## src/rtl/tmr_err_monitor_if.sv

```systemverilog
// Bundle of the voter-side error flags and the recovery handshake seen by
// tmr_err_monitor. The master side (voter + recovery controller) drives the
// error vectors and the ack; the slave side (the monitor) drives status and req.
interface tmr_err_monitor_if #(
  parameter int N_ERR = 1
);
  logic             valid_i;
  logic [N_ERR-1:0] err_detected_1_i;
  logic [N_ERR-1:0] err_detected_2_i;
  logic [N_ERR-1:0] err_detected_3_i;
  logic [N_ERR-1:0] err_corrected_i;
  logic [N_ERR-1:0] err_detected_i;
  logic             recover_ack_i;
  logic             recover_req_o;
  logic [1:0]       recover_id_o;
  logic [2:0]       faulty_o;
  logic             fatal_o;
  logic [15:0]      corr_count_o;

  modport master (
    output valid_i, err_detected_1_i, err_detected_2_i, err_detected_3_i,
           err_corrected_i, err_detected_i, recover_ack_i,
    input  recover_req_o, recover_id_o, faulty_o, fatal_o, corr_count_o
  );

  modport slave (
    input  valid_i, err_detected_1_i, err_detected_2_i, err_detected_3_i,
           err_corrected_i, err_detected_i, recover_ack_i,
    output recover_req_o, recover_id_o, faulty_o, fatal_o, corr_count_o
  );
endinterface

```

## src/rtl/tmr_err_monitor.sv

```systemverilog
// TMR error monitor: one leaky saturating error counter per replica, a faulty
// flag per replica at THRESH, one-at-a-time recovery requests over req/ack,
// a sticky fatal flag for uncorrectable disagreement and a saturating count of
// corrected events.
module tmr_err_monitor #(
  parameter int N_ERR       = 1,
  parameter int CNT_W       = 8,
  parameter int THRESH      = 16,
  parameter int LEAK_PERIOD = 1024
) (
  input  logic            clk,
  input  logic            rst,
  tmr_err_monitor_if.slave bus
);

  localparam int               TMR_W     = $clog2(LEAK_PERIOD);
  localparam logic [TMR_W-1:0] LEAK_LAST = TMR_W'(LEAK_PERIOD - 1);
  localparam logic [CNT_W-1:0] CNT_MAX   = {CNT_W{1'b1}};
  localparam logic [CNT_W-1:0] CNT_ZERO  = {CNT_W{1'b0}};
  localparam logic [CNT_W-1:0] THRESH_C  = CNT_W'(THRESH);

  typedef enum logic [1:0] {
    ST_IDLE  = 2'd0,
    ST_REQ   = 2'd1,
    ST_CLEAR = 2'd2
  } state_t;

  logic [TMR_W-1:0] leak_tmr_r;
  logic             leak_s;
  logic [2:0]       ev_s;
  logic             ev_c_s;
  logic             ev_f_s;
  logic [CNT_W-1:0] cnt_r      [3];
  logic [CNT_W-1:0] cnt_next_s [3];
  logic [2:0]       faulty_s;
  state_t           state_r;
  state_t           state_next_s;
  logic [1:0]       id_r;
  logic [1:0]       id_next_s;
  logic             req_r;
  logic             fatal_r;
  logic [15:0]      corr_r;

  // Event decode: everything is gated by valid_i so idle cycles carry no events.
  always_comb begin
    ev_s[0] = bus.valid_i & (|bus.err_detected_1_i);
    ev_s[1] = bus.valid_i & (|bus.err_detected_2_i);
    ev_s[2] = bus.valid_i & (|bus.err_detected_3_i);
    ev_c_s  = bus.valid_i & (|(bus.err_detected_i & bus.err_corrected_i));
    ev_f_s  = bus.valid_i & (|(bus.err_detected_i & ~bus.err_corrected_i));
    leak_s  = (leak_tmr_r == LEAK_LAST);
  end

  // Free-running leak timer; wraps after the leak cycle regardless of valid_i.
  always_ff @(posedge clk) begin
    if (rst) begin
      leak_tmr_r <= {TMR_W{1'b0}};
    end else if (leak_s) begin
      leak_tmr_r <= {TMR_W{1'b0}};
    end else begin
      leak_tmr_r <= leak_tmr_r + TMR_W'(1);
    end
  end

  // Per-replica counter next value: clear in CLEAR wins, else event/leak rules.
  always_comb begin
    for (int k = 0; k < 3; k++) begin
      cnt_next_s[k] = cnt_r[k];
      if ((state_r == ST_CLEAR) && (id_r == 2'(k))) begin
        cnt_next_s[k] = CNT_ZERO;
      end else if (ev_s[k] && !leak_s) begin
        if (cnt_r[k] != CNT_MAX) begin
          cnt_next_s[k] = cnt_r[k] + CNT_W'(1);
        end else begin
          cnt_next_s[k] = cnt_r[k];
        end
      end else if (!ev_s[k] && leak_s) begin
        if (cnt_r[k] != CNT_ZERO) begin
          cnt_next_s[k] = cnt_r[k] - CNT_W'(1);
        end else begin
          cnt_next_s[k] = cnt_r[k];
        end
      end else begin
        cnt_next_s[k] = cnt_r[k];
      end
    end
  end

  // Faulty flags follow the counters directly so the FSM sees a crossing at once.
  always_comb begin
    for (int k = 0; k < 3; k++) begin
      faulty_s[k] = (cnt_r[k] >= THRESH_C);
    end
  end

  // Recovery FSM next-state: serve the lowest faulty replica, one per round.
  always_comb begin
    state_next_s = state_r;
    id_next_s    = id_r;
    case (state_r)
      ST_IDLE: begin
        if (faulty_s != 3'b000) begin
          state_next_s = ST_REQ;
          if (faulty_s[0]) begin
            id_next_s = 2'd0;
          end else if (faulty_s[1]) begin
            id_next_s = 2'd1;
          end else begin
            id_next_s = 2'd2;
          end
        end else begin
          state_next_s = ST_IDLE;
        end
      end
      ST_REQ: begin
        if (bus.recover_ack_i) begin
          state_next_s = ST_CLEAR;
        end else begin
          state_next_s = ST_REQ;
        end
      end
      ST_CLEAR: begin
        state_next_s = ST_IDLE;
      end
      default: begin
        state_next_s = ST_IDLE;
      end
    endcase
  end

  // State, counters and registered status outputs.
  always_ff @(posedge clk) begin
    if (rst) begin
      state_r <= ST_IDLE;
      id_r    <= 2'd0;
      req_r   <= 1'b0;
      fatal_r <= 1'b0;
      corr_r  <= 16'h0000;
      for (int k = 0; k < 3; k++) begin
        cnt_r[k] <= CNT_ZERO;
      end
    end else begin
      state_r <= state_next_s;
      id_r    <= id_next_s;
      req_r   <= (state_next_s == ST_REQ);
      fatal_r <= fatal_r | ev_f_s;
      if (ev_c_s && (corr_r != 16'hFFFF)) begin
        corr_r <= corr_r + 16'd1;
      end
      for (int k = 0; k < 3; k++) begin
        cnt_r[k] <= cnt_next_s[k];
      end
    end
  end

  assign bus.recover_req_o = req_r;
  assign bus.recover_id_o  = id_r;
  assign bus.faulty_o      = faulty_s;
  assign bus.fatal_o       = fatal_r;
  assign bus.corr_count_o  = corr_r;

endmodule
```

## src/flat_wrapper.sv

```systemverilog
// flat-port wrapper written by rule: the top's interface ports become plain ports
module tmr_err_monitor_flat 
#(
  parameter int N_ERR       = 1,
  parameter int CNT_W       = 8,
  parameter int THRESH      = 16,
  parameter int LEAK_PERIOD = 1024
)
  (clk, rst, bus_valid_i, bus_err_detected_1_i, bus_err_detected_2_i, bus_err_detected_3_i, bus_err_corrected_i, bus_err_detected_i, bus_recover_ack_i, bus_recover_req_o, bus_recover_id_o, bus_faulty_o, bus_fatal_o, bus_corr_count_o);
  tmr_err_monitor_if #(.N_ERR(N_ERR)) bus_i ();
  input  logic clk;
  input  logic rst;
  input wire logic [$bits(bus_i.valid_i)-1:0] bus_valid_i;
  input wire logic [$bits(bus_i.err_detected_1_i)-1:0] bus_err_detected_1_i;
  input wire logic [$bits(bus_i.err_detected_2_i)-1:0] bus_err_detected_2_i;
  input wire logic [$bits(bus_i.err_detected_3_i)-1:0] bus_err_detected_3_i;
  input wire logic [$bits(bus_i.err_corrected_i)-1:0] bus_err_corrected_i;
  input wire logic [$bits(bus_i.err_detected_i)-1:0] bus_err_detected_i;
  input wire logic [$bits(bus_i.recover_ack_i)-1:0] bus_recover_ack_i;
  output wire logic [$bits(bus_i.recover_req_o)-1:0] bus_recover_req_o;
  output wire logic [$bits(bus_i.recover_id_o)-1:0] bus_recover_id_o;
  output wire logic [$bits(bus_i.faulty_o)-1:0] bus_faulty_o;
  output wire logic [$bits(bus_i.fatal_o)-1:0] bus_fatal_o;
  output wire logic [$bits(bus_i.corr_count_o)-1:0] bus_corr_count_o;
  assign bus_i.valid_i = bus_valid_i;
  assign bus_i.err_detected_1_i = bus_err_detected_1_i;
  assign bus_i.err_detected_2_i = bus_err_detected_2_i;
  assign bus_i.err_detected_3_i = bus_err_detected_3_i;
  assign bus_i.err_corrected_i = bus_err_corrected_i;
  assign bus_i.err_detected_i = bus_err_detected_i;
  assign bus_i.recover_ack_i = bus_recover_ack_i;
  assign bus_recover_req_o = bus_i.recover_req_o;
  assign bus_recover_id_o = bus_i.recover_id_o;
  assign bus_faulty_o = bus_i.faulty_o;
  assign bus_fatal_o = bus_i.fatal_o;
  assign bus_corr_count_o = bus_i.corr_count_o;
  tmr_err_monitor #(.N_ERR(N_ERR), .CNT_W(CNT_W), .THRESH(THRESH), .LEAK_PERIOD(LEAK_PERIOD)) u_core (.clk(clk), .rst(rst), .bus(bus_i));
endmodule
```

## config.mk

```make
export PLATFORM = asap7
export DESIGN_NAME = tmr_err_monitor_flat
export DESIGN_NICKNAME = d
export VERILOG_FILES = /design/src/rtl/tmr_err_monitor_if.sv /design/src/rtl/tmr_err_monitor.sv /design/src/flat_wrapper.sv
export SDC_FILE = /design/constraint.sdc
export NUM_CORES = 1
export LEC_CHECK = 0
export BUFFER_PORTS_ARGS = -buffer_cell BUFx3_ASAP7_75t_R
export CAP_MARGIN = 20
export CORE_ASPECT_RATIO = 1.5
export CORE_MARGIN = 1
export CORE_UTILIZATION = 52
export CORNER = BC
export CTS_CLUSTER_DIAMETER = 30
export DETAILED_ROUTE_END_ITERATION = 10
export GPL_TIMING_DRIVEN = 0
export PLACE_DENSITY_LB_ADDON = 0.05
export SLEW_MARGIN = 20
export SYNTH_ARGS = -nofsm -noshare
export SYNTH_HDL_FRONTEND = slang
export SYNTH_SLANG_ARGS = --single-unit
```

## constraint.sdc

```tcl
# times in ps, capacitances in fF
create_clock -name clk -period 510 [get_ports clk]
set_input_delay 102 -clock clk [delete_from_list [all_inputs] [get_ports clk]]
set_output_delay 102 -clock clk [all_outputs]
set_load 5 [all_outputs]
```

* Yosys cells after proc, flatten, opt, wreduce, memory -nomap -nowiden *
Memories as Yosys holds them, arrays and structs flattened.
Cells that the tools add are included.

operators by class
  mux-type cells = 26
  order comparisons = 3
  add/subtract/negate cells = 8
  reductions and logical operators = 22
  bitwise operators = 12
  equal/unequal tests = 10

operators by type and width
  cell                   count
  $mux 8                 18
  $add 8x1->8 const B    3
  $ge 8x5->1 const B     3
  $ne 8x8->1 const B     3
  $reduce_bool 8->1      3
  $sub 8x1->8 const B    3
  $add 16x1->16 const B  1
  $ne 16x16->1 const B   1
  $add 10x1->10 const B  1
  $eq 10x10->1 const B   1
  $logic_and 1x1->1      10
  $and 1x1->1            7
  $eq 2x1->1 const B     3
  $mux 2                 3
  $eq 2x2->1 const B     2
  $logic_not 1->1        4
  $logic_not 2->1        2
  $mux 1                 4
  $or 1x1->1             4
  $pmux 2 s2             1
  $reduce_bool 3->1      1
  $reduce_and 2->1       1
  $reduce_or 2->1        1
  $not 1->1              1

word-level totals
  flip-flop bits (word level) = 32
  memories = 1
  bits in writable memories = 24
  word-level logic and storage cells = 88
  input port bits = 9
  output and inout port bits = 23

memory list
  memory        depth  bits a word  rd ports  clocked after memory_dff  write ports  line                   text
  u_core.cnt_r  3      8            3         0                         3            tmr_err_monitor.sv:33  logic [CNT_W-1:0] cnt_r [3];

* Logic depth before layout (Yosys ltp) *
Gate-level depths: netlist of the first run.

  word-level depth = 7
  mapped depth = 12
  mapped depth without buffers = 10

* Least setup slack after synthesis of the first run *
No wires, ideal clock.

  path type = in2reg
  start = in bus_valid_i
  end = mem u_core.cnt_r[1][6], in the netlist u_core.cnt_r[0][14]
  setup time = 15.1 ps
  data arrival time = 307.8 ps
  stages on the path = 10
  path slack = 187.2 ps
  buffers on the path = 2
  data required time = 494.9 ps
  cell sequence = BUFx2 > AND2x2 > OA31x2 > BUFx2 > FAx1 > OR3x1 > OR4x1 > AO21x1 > XNOR2x2 > AND2x2

RTL lines
  element             line                   text
  start: declaration  flat_wrapper.sv:13     input wire logic [$bits(bus_i.valid_i)-1:0] bus_valid_i;
  end: declaration    tmr_err_monitor.sv:33

==> results of run 1 <==
-- worst min-delay path by stage --
stage,cells after the start,endpoint,slack (ps),startpoint
CTS,1,u_core.bus.corr_count_o[14],39,u_core.bus.corr_count_o[15]
floorplan,1,u_core.bus.corr_count_o[14],37,u_core.bus.corr_count_o[15]
global route,1,u_core.bus.corr_count_o[14],42,u_core.bus.corr_count_o[15]
global placement,1,u_core.bus.corr_count_o[14],39,u_core.bus.corr_count_o[15]
detailed placement,1,u_core.bus.corr_count_o[14],39,u_core.bus.corr_count_o[15]
finish,1,u_core.bus.corr_count_o[14],39,u_core.bus.corr_count_o[15]
-- critical path, cell delays in order (launching register included) --
cell      delay, ps
DFFHQNx1         52
OR4x1            32
BUFx6f           17
OR3x1            22
BUFx6f           16
NAND2x2          13
INVx4            10
FAx1             24
INVx1            17
OR5x1            30
AO22x1           21
XOR2x2           25
AND2x4           13
-- registers in the layout (all words and copies together) (netlist names) --
register                 flops
u_core.bus.corr_count_o     16
u_core.bus.fatal_o           1
u_core.bus.recover_id_o      2
u_core.cnt_r                24
u_core.leak_tmr_r           10
u_core.state_r               2
-- area by class of cell --
type	instances	share of cell area
multi-input combinational	257	0.523
sequential	55	0.301
timing repair buffer	29	0.0477
tap	84	0.0460
inverter	49	0.0411
buffer	14	0.0219
clock buffer	6	0.0140
clock inverter	2	0.00438
-- cells by family after synthesis --
family | Yosys count
AND/OR/NAND/NOR | 169
buffers and inverters | 63
AO/OA/AOI/OAI | 59
flip-flops | 55
XOR/XNOR | 26
adder cells (fa/ha/maj) | 3
-- stage by stage --
| step | instance area [µm²] | power (mW) | utilization | worst slack (ps) |
|---|---|---|---|---|
| finish | 53.2 | 0.413 | 0.608 | 206 |
| global route | 53.2 | 0.425 | 0.608 | 198 |
| CTS | 53.2 | 0.415 | 0.608 | 208 |
| detailed placement | 52.2 | 0.320 | 0.596 | 174 |
| global placement | 52.2 | 0.319 | 0.596 | 174 |
| floorplan | 47.2 | 0.301 | - | 187 |
-- layer usage --
metal / up-vias / part of all wire
M2: 1823 / 0.37
M1: 1371 / -
M5: 0 / 0.021
M6: 0 / 0
M4: 24 / 0.060
M3: 128 / 0.55
M7: - / 0
-- cells in the mapped netlist --
library cell  instances
AND2x2               28
AND2x4                1
AND3x1               22
AND4x1               15
AND5x1                2
AO21x1               20
AO22x1                5
AOI211x1              2
AOI21x1               6
AOI22x1               2
BUFx2                12
BUFx6f                2
DFFHQNx1             55
FAx1                  3
INVx1                48
INVx4                 1
NAND2x1              25
NAND2x2               1
NAND3x1               3
NOR2x1                5
NOR3x1                3
OA211x2               7
OA21x2                6
OA31x2                2
OAI21x1               8
OAI22x1               1
OR2x2                11
OR3x1                16
OR4x1                23
OR5x1                14
XNOR2x1               1
XNOR2x2              15
XOR2x2               10
-- power by group --
group          total [mW]  switching (mW)  leakage, nW  internal [mW]
logic               0.121          0.0588         25.1         0.0622
registers           0.192          0.0145         9.00          0.178
clock network      0.0996          0.0586        0.805         0.0410
==> impl_metrics.ini, run 1 <==
[final_layout]
final_common_cell = DFFHQNx1
drive_gt1_frac = 0.323
fill_cells = 489
seq_area_um2 = 16.0
layout.cells.non_filler = 496
layout.nets = 423
multiInputGateArea_um2 = 27.8
syn_to_final_growth_pct = 12.6
final_cell_mix = 55 x DFFHQNx1, 48 x INVx1, 29 x BUFx3
diodes = 0

[yosys]
synth_top_area_cell = DFFHQNx1
synth_compound_area_frac = 0.142
synth.area.top_cells = DFFHQNx1 34%, AND2x2 5.2%, XNOR2x2 5.1%
synth_nets = 387
syn_area_per_cell_um2 = 0.126
ys_ff_latch = 55
synth_adder_area_share = 0.0130
synth-xor-area-share = 0.0886
yosys.area_share.simple = 0.346
syn_area_um2 = 47.2
synth_comb_area_leader = simple AND/OR/NAND/NOR gates
yosysSeqAreaShare = 0.340
synthCells = 375
yosys_warnings = 2
yosys.area.top_type_share = 0.340
ys_types = 33

[worst_setup_path]
critical_path.max_fanout = 9
reg2reg_from = u_core.leak_tmr_r[0]
reg2reg_depth = 12
endpoint = u_core.cnt_r[0][6]
worstPathArrival_ps = 343
worstSetupPathType = flop to flop
crit_required_ps = 549
crit_start = u_core.leak_tmr_r[0]
crit_path_end_kind = flop
r2r-end = u_core.cnt_r[0][6]
regToRegSetupSlack_ps = 206
cp-start-kind = flop

[route]
wl_m2_um = 310
drc = 0
via_count = 3346
drt_iter0_markers = 76
ant_nets = 0
wirelength_um = 845
drtPass1Iterations = 4
wl_m4_um = 51
m3_length_um = 464
avgRoutedWirePerCell_um = 1.70
via_per_inst = 6.75

[flow_run]
drv_cap = 0

[timing]
slew_headroom = 0.813
fin_skew_ps = 3.85
rsz0062_at_grt = no
slew_viol_final = 0
max_clock_freq_mhz = 3290
period_minus_slack_ps = 304
finalHoldViolations = 0
timing.setup.tns_ps = 0
period_share = 0.595
hold_ws_ps = 39.1
setup_viol = 0
worst_slew_pin_slew_ps = 60.0

[floorplanning]
die_h_um = 13.7
start_util = 0.539
coreArea_um2 = 87.6
dieWidth_um = 9.78
die_area_um2 = 134
boundaryPins = 32
fp-row-count = 42

[placement]
globalplace.congestion = 0.555
io_buffers = 29
hpwl_um = 645
placed_cells = 488

[global_route]
m3_usage = 0.187
gr-total-overflow = 0
grt_pass1_vias = 3229
grtUsagem4 = 0.0242
track_usage = 0.0817
top_usage_layer = M3
grt_pass1_wl_um = 1430
m2_usage = 0.160
grt_max_degree = 19

[clock_tree]
cts_resized = 0
htreeDepth = 2
clk_latency_ps = 47
cts_setup_buffers = 0
cts_tree = built
cts.path.max_buffers = 2
cts_hold_buf = 0
cts_sinks = 55
root_buffer = BUFx4
cts.clk_slew.worst_paths_ps = 24
cts_buffers = 5

[worst_hold_path]
hp-class = flop to flop

[outcome]
status = completed

[power]
leakagePower_nw = 34.9
powerDensity_mw_per_mm2 = 7760
ir_drop_v = 0.00252
(Power assumes the default switching activity.)
==> run 2: changes to the inputs <==
--- a/config.mk
+++ b/config.mk
@@ -5,6 +5,7 @@
 export SDC_FILE = /design/constraint.sdc
 export NUM_CORES = 1
 export LEC_CHECK = 0
+export ABC_AREA = 1
 export BUFFER_PORTS_ARGS = -buffer_cell BUFx3_ASAP7_75t_R
 export CAP_MARGIN = 20
 export CORE_ASPECT_RATIO = 1.5
==> constraint.sdc (replaced) <==
# times in ps, capacitances in fF
create_clock -name clk -period 290 [get_ports clk]
set_input_delay 58 -clock clk [delete_from_list [all_inputs] [get_ports clk]]
set_output_delay 58 -clock clk [all_outputs]
set_load 5 [all_outputs]
==> run 2 against run 1 <==
Compared with the run above: fmax grew 14%; final cell count increased by 12%; area after synthesis grew 8.8%; critical path type unchanged; largest power group unchanged; highest routed layer unchanged.
==> impl_metrics.ini, run 2 <==
[yosys]
synth_nets = 439
synth_comb_area_leader = simple AND/OR/NAND/NOR gates
yosys_warnings = 2
yosysSeqAreaShare = 0.312
async_flop_share = 0
syn_area_per_cell_um2 = 0.120
synth-main-ff-cell = DFFHQNx1
ys_ff_latch = 55
synthCells = 427
synth_compound_area_frac = 0.232
ys_types = 33
yosys.area_share.simple = 0.248
synth.area.top_cells = DFFHQNx1 31%, XOR2x2 9.0%, AOI21x1 7.9%
synth_adder_area_share = 0.0119
synth_top_area_cell = DFFHQNx1
yosys.area.top_type_share = 0.312
synth.most_common_cell = INVx1
synth_commonest_cells = 76 x INVx1, 55 x DFFHQNx1, 37 x AND3x1
synth-xor-area-share = 0.116
syn_area_um2 = 51.4

[worst_setup_path]
cp-start-kind = flop
worstPathArrival_ps = 305
reg2reg_depth = 11
endpoint = u_core.cnt_r[0][22]
crit_start = u_core.leak_tmr_r[0]
worstSetupPathType = flop to flop
reg2reg_from = u_core.leak_tmr_r[0]
regToRegSetupSlack_ps = 23
crit_path_end_kind = flop
critical_path.max_fanout = 10
crit_required_ps = 328
r2r-end = u_core.cnt_r[0][22]

[clock_tree]
root_buffer = BUFx4
cts_buffers = 5
cts_setup_buffers = 0
cts.path.max_buffers = 2
htreeDepth = 2
clk_latency_ps = 45
cts_tree = built
cts_hold_buf = 0
cts_resized = 0
cts_sinks = 55
cts.clk_slew.worst_paths_ps = 23

[power]
leakagePower_nw = 36.8
powerDensity_mw_per_mm2 = 14700
ir_drop_v = 0.00469

[placement]
hpwl_um = 684
postPlaceCellArea_um2 = 56.7
io_buffers = 31
globalplace.congestion = 0.529

[floorplanning]
fp-row-count = 44
boundaryPins = 32
coreArea_um2 = 95.6
start_util = 0.538
die_area_um2 = 143
die_h_um = 14.2
dieWidth_um = 10.1

[route]
drtPass1Iterations = 3
drt_iter0_markers = 49
ant_nets = 0
wirelength_um = 864
drc = 0
via_count = 3457
via_per_inst = 6.24
avgRoutedWirePerCell_um = 1.56

[final_layout]
diodes = 0
postLayoutCellArea_um2 = 58.3
regMostFlops = u_core.cnt_r
syn_to_final_growth_pct = 13.4
final_cell_mix = 76 x INVx1, 55 x DFFHQNx1, 37 x AND3x1
layout.nets = 477
drive_gt1_frac = 0.307
largest_reg_flops = 24
final_util = 0.610
final_common_cell = INVx1

[global_route]
grt_pass1_vias = 3292
top_usage_layer = M3
grtUsagem4 = 0.0226
track_usage = 0.0783
grt_max_degree = 18
gr-total-overflow = 0
m3_usage = 0.175
grt_pass1_wl_um = 1460
m2_usage = 0.159

[timing]
fin_skew_ps = 2.97
timing.setup.tns_ps = 0
slew_viol_final = 0
worst_slew_pin_slew_ps = 71.8
max_clock_freq_mhz = 3740
rsz0062_at_grt = no
period_share = 0.922
finalHoldViolations = 0
period_minus_slack_ps = 267
slew_headroom = 0.776
setup_viol = 0

[outcome]
status = completed

[worst_hold_path]
worstHoldStart = bus_recover_ack_i
hp-class = primary input to flop
whs_path_depth = 2

[flow_run]
drv_cap = 0
-- run 2: how the worst min path moves through the flow --
| stage | slack, ps | to |
|---|---|---|
| after floorplan | 35 | u_core.bus.corr_count_o[4] |
| after global placement | 36 | u_core.bus.corr_count_o[4] |
| after detailed placement | 36 | u_core.bus.corr_count_o[4] |
| after CTS | 21 | u_core.state_r[1] |
| after global routing | 20 | u_core.state_r[1] |
| final | 22 | u_core.state_r[1] |
-- run 2: metrics by stage --
step	cells	hold slack, ps	power [mW]	setup slack (ps)
finish	554	22.0	0.854	22.7
global route	554	20.1	0.879	11.3
CTS	554	20.8	0.858	21.7
detailed placement	546	36.2	0.610	20.0
global placement	546	36.0	0.608	22.1
floorplan	427	35.1	0.576	37.9
-- run 2: cell families (layout without fill, tap and decap cells) --
group / Yosys count / count (layout)
XOR/XNOR: 37 / 37
buffers and inverters: 86 / 125
AND/OR/NAND/NOR: 135 / 135
AO/OA/AOI/OAI: 111 / 111
adder cells (fa/ha/maj): 3 / 3
flip-flops: 55 / 55
-- run 2: final cells by class --
cell class              instances  area (µm²)
well taps                      88        2.57
multi-input cells             286        31.2
plain buffers                   6       0.539
inverters                      80        3.59
clock buffers                   8        1.62
fillers                       523        37.3
repair buffers                 31        2.71
flip-flops and latches         55        16.0
-- run 2: per-layer routing --
metal | wire, µm | share of wire | vias up
M1 | - | - | 1441
M2 | 325 | 0.38 | 1895
M3 | 463 | 0.54 | 108
M4 | 61 | 0.071 | 13
M5 | 14 | 0.016 | 0
M6 | 0 | 0 | 0
M7 | 0 | 0 | -
-- run 2: where the power goes --
| part | internal, mW | leakage (nW) | switching, mW | total [mW] |
|---|---|---|---|---|
| combinational | 0.133 | 26.3 | 0.136 | 0.269 |
| clock | 0.156 | 1.52 | 0.0995 | 0.256 |
| sequential | 0.308 | 8.97 | 0.0207 | 0.329 |
-- run 2: worst max-delay path, cell delays in order (launching register included) --
cell,delay [ps]
DFFHQNx1,51
NOR2x2,18
NAND2x2,17
NOR2x2,16
AOI21x1,14
BUFx3,22
INVx1,18
FAx1,30
NOR3x1,24
AOI21x1,13
XNOR2x2,26
AOI21x1,8
==> run 3: changes to the inputs <==
--- a/config.mk
+++ b/config.mk
@@ -10,7 +10,7 @@
 export CAP_MARGIN = 20
 export CORE_ASPECT_RATIO = 1.5
 export CORE_MARGIN = 1
-export CORE_UTILIZATION = 52
+export CORE_UTILIZATION = 55
 export CORNER = BC
 export CTS_CLUSTER_DIAMETER = 30
 export DETAILED_ROUTE_END_ITERATION = 10
==> run 3 against run 2 <==
Compared with the run above: combinational power barely moved; final area fell by 1.9%; first-iteration DRC count decreased by 31%; clock-buffer cell count is 2 lower; critical path depth stayed put; clock skew fell by 0.25 ps; setup slack worse by 1.2 ps; worst hold slack better by 1.9 ps.
==> impl_metrics.ini, run 3 (same netlist as run 2, synthesis figures left out) <==
[route]
wirelength_um = 849
via_count = 3427
drt_iter0_markers = 34
drc = 0
ant_nets = 0
via_per_inst = 6.23
drtPass1Iterations = 2
avgRoutedWirePerCell_um = 1.54

[worst_setup_path]
worstSetupPathType = flop to flop
crit_path_end_kind = flop
cpMostUsedCell = AOI21x1
crit_required_ps = 325
cp_slowest_stage_delay_ps = 51
regToRegSetupSlack_ps = 21
crit_path_top_delay_cell = DFFHQNx1
cp-start-kind = flop
worstPathCellList = NOR2x2 -> NAND2x2 -> NOR2x2 -> AOI21x1 -> BUFx3 -> INVx1 -> FAx1 -> NOR3x1 -> AOI21x1 -> XNOR2x2 -> AOI21x1
worstPathArrival_ps = 303
critical_path.max_fanout = 10

[placement]
globalplace.congestion = 0.533
postPlaceCellArea_um2 = 56.6
io_buffers = 31
hpwl_um = 668
placed_cells = 544
dp_slack_ps = 20.7

[clock_tree]
cts.path.max_buffers = 2
cts_setup_buffers = 0
cts_hold_buf = 0
cts_buffers = 5
cts_tree = built
cts.clk_slew.worst_paths_ps = 22
clk_latency_ps = 44
root_buffer = BUFx4
htreeDepth = 2
cts_resized = 0
cts_sinks = 55

[timing]
setup_viol = 0
setup_slack_ps = 21.5
max_clock_freq_mhz = 3720
slew_headroom = 0.767
fin_skew_ps = 2.72
slew_viol_final = 0
period_minus_slack_ps = 269
timing.setup.tns_ps = 0
finalHoldViolations = 0
period_share = 0.926
rsz0062_at_grt = no
hold_ws_ps = 23.9
worst_slew_pin_slew_ps = 74.5

[final_layout]
final_common_cell = INVx1
largest_reg_flops = 24
drive_gt1_frac = 0.304
final_cell_mix = 76 x INVx1, 55 x DFFHQNx1, 37 x AND3x1
syn_to_final_growth_pct = 11.3
layout.nets = 477
layout.cells.non_filler = 550
postLayoutCellArea_um2 = 57.2
regMostFlops = u_core.cnt_r
diodes = 0

[power]
combPwrFrac = 0.367
clock_power_share = 0.183
pwr-share-seq = 0.450
leakagePower_nw = 35.7
powerDensity_mw_per_mm2 = 12800
internal_power_uw = 488
ir_drop_v = 0.00418
p_sw_uw = 244
p_sw_frac = 0.333

[global_route]
grt_max_degree = 15
grt_pass1_vias = 3374
track_usage = 0.0791
gr-total-overflow = 0
grt_pass1_wl_um = 1460

[floorplanning]
start_util = 0.565
boundaryPins = 32
die_h_um = 13.8
die_area_um2 = 137
coreArea_um2 = 90.9
fp-row-count = 43
dieWidth_um = 9.89

[flow_run]
drv_cap = 0

[outcome]
status = completed

[worst_hold_path]
hp-class = primary input to flop
## run 3: cell types whose count changed in the layout (fill, tap and decap cells not counted), sizes merged
cell,previous run,this run
BUF,45,43
## run 3: cell type report
type / count / area [µm²]
repair buffers: 31 / 2.71
fillers: 534 / 33.7
clock buffers: 6 / 0.583
well taps: 86 / 2.51
inverters: 80 / 3.59
plain buffers: 6 / 0.539
flip-flops and latches: 55 / 16.0
multi-input cells: 286 / 31.2
## run 3: power by group through the flow
stage	sequential [mW]	clock, mW	combinational (mW)
5_1_grt	0.330	0.145	0.282
3_3_place_gp	0.340	0	0.268
6_report	0.329	0.134	0.269
2_1_floorplan	0.338	0	0.238
4_1_cts	0.329	0.138	0.271
3_5_place_dp	0.340	0	0.270
## run 3: path summary, 6_finish.rpt
check                                                start                          to  cells after the start
worst max register to register        u_core.leak_tmr_r[0]         u_core.cnt_r[0][22]                     11
worst max-delay path                  u_core.leak_tmr_r[0]         u_core.cnt_r[0][22]                     11
worst min-delay path                     bus_recover_ack_i           u_core.state_r[1]                      2
worst min register to register  u_core.bus.corr_count_o[4]  u_core.bus.corr_count_o[4]                      1
## run 3: per-stage QoR
stage	utilization	power, mW
CTS	0.629	0.737
floorplan	-	0.576
finish	0.629	0.732
global placement	0.623	0.609
detailed placement	0.623	0.610
global route	0.629	0.757
## run 3: layer usage
layer / GRT usage / up-vias / wire [µm]
M2: 0.165 / 1863 / 331
M6: 0 / 0 / 0
M5: 0.0198 / 0 / 17
M4: 0.0193 / 20 / 51
M3: 0.177 / 105 / 448
M7: 0 / - / 0
M1: - / 1439 / -
## run 3: worst max-delay path: cells and delay by family (launching register included)
kind	cells	cell delay, ps
AND/OR/NAND/NOR	4	74
flip-flops	1	51
buffers and inverters	2	40
AO/OA/AOI/OAI	3	35
adder cells (fa/ha/maj)	1	30
XOR/XNOR	1	26
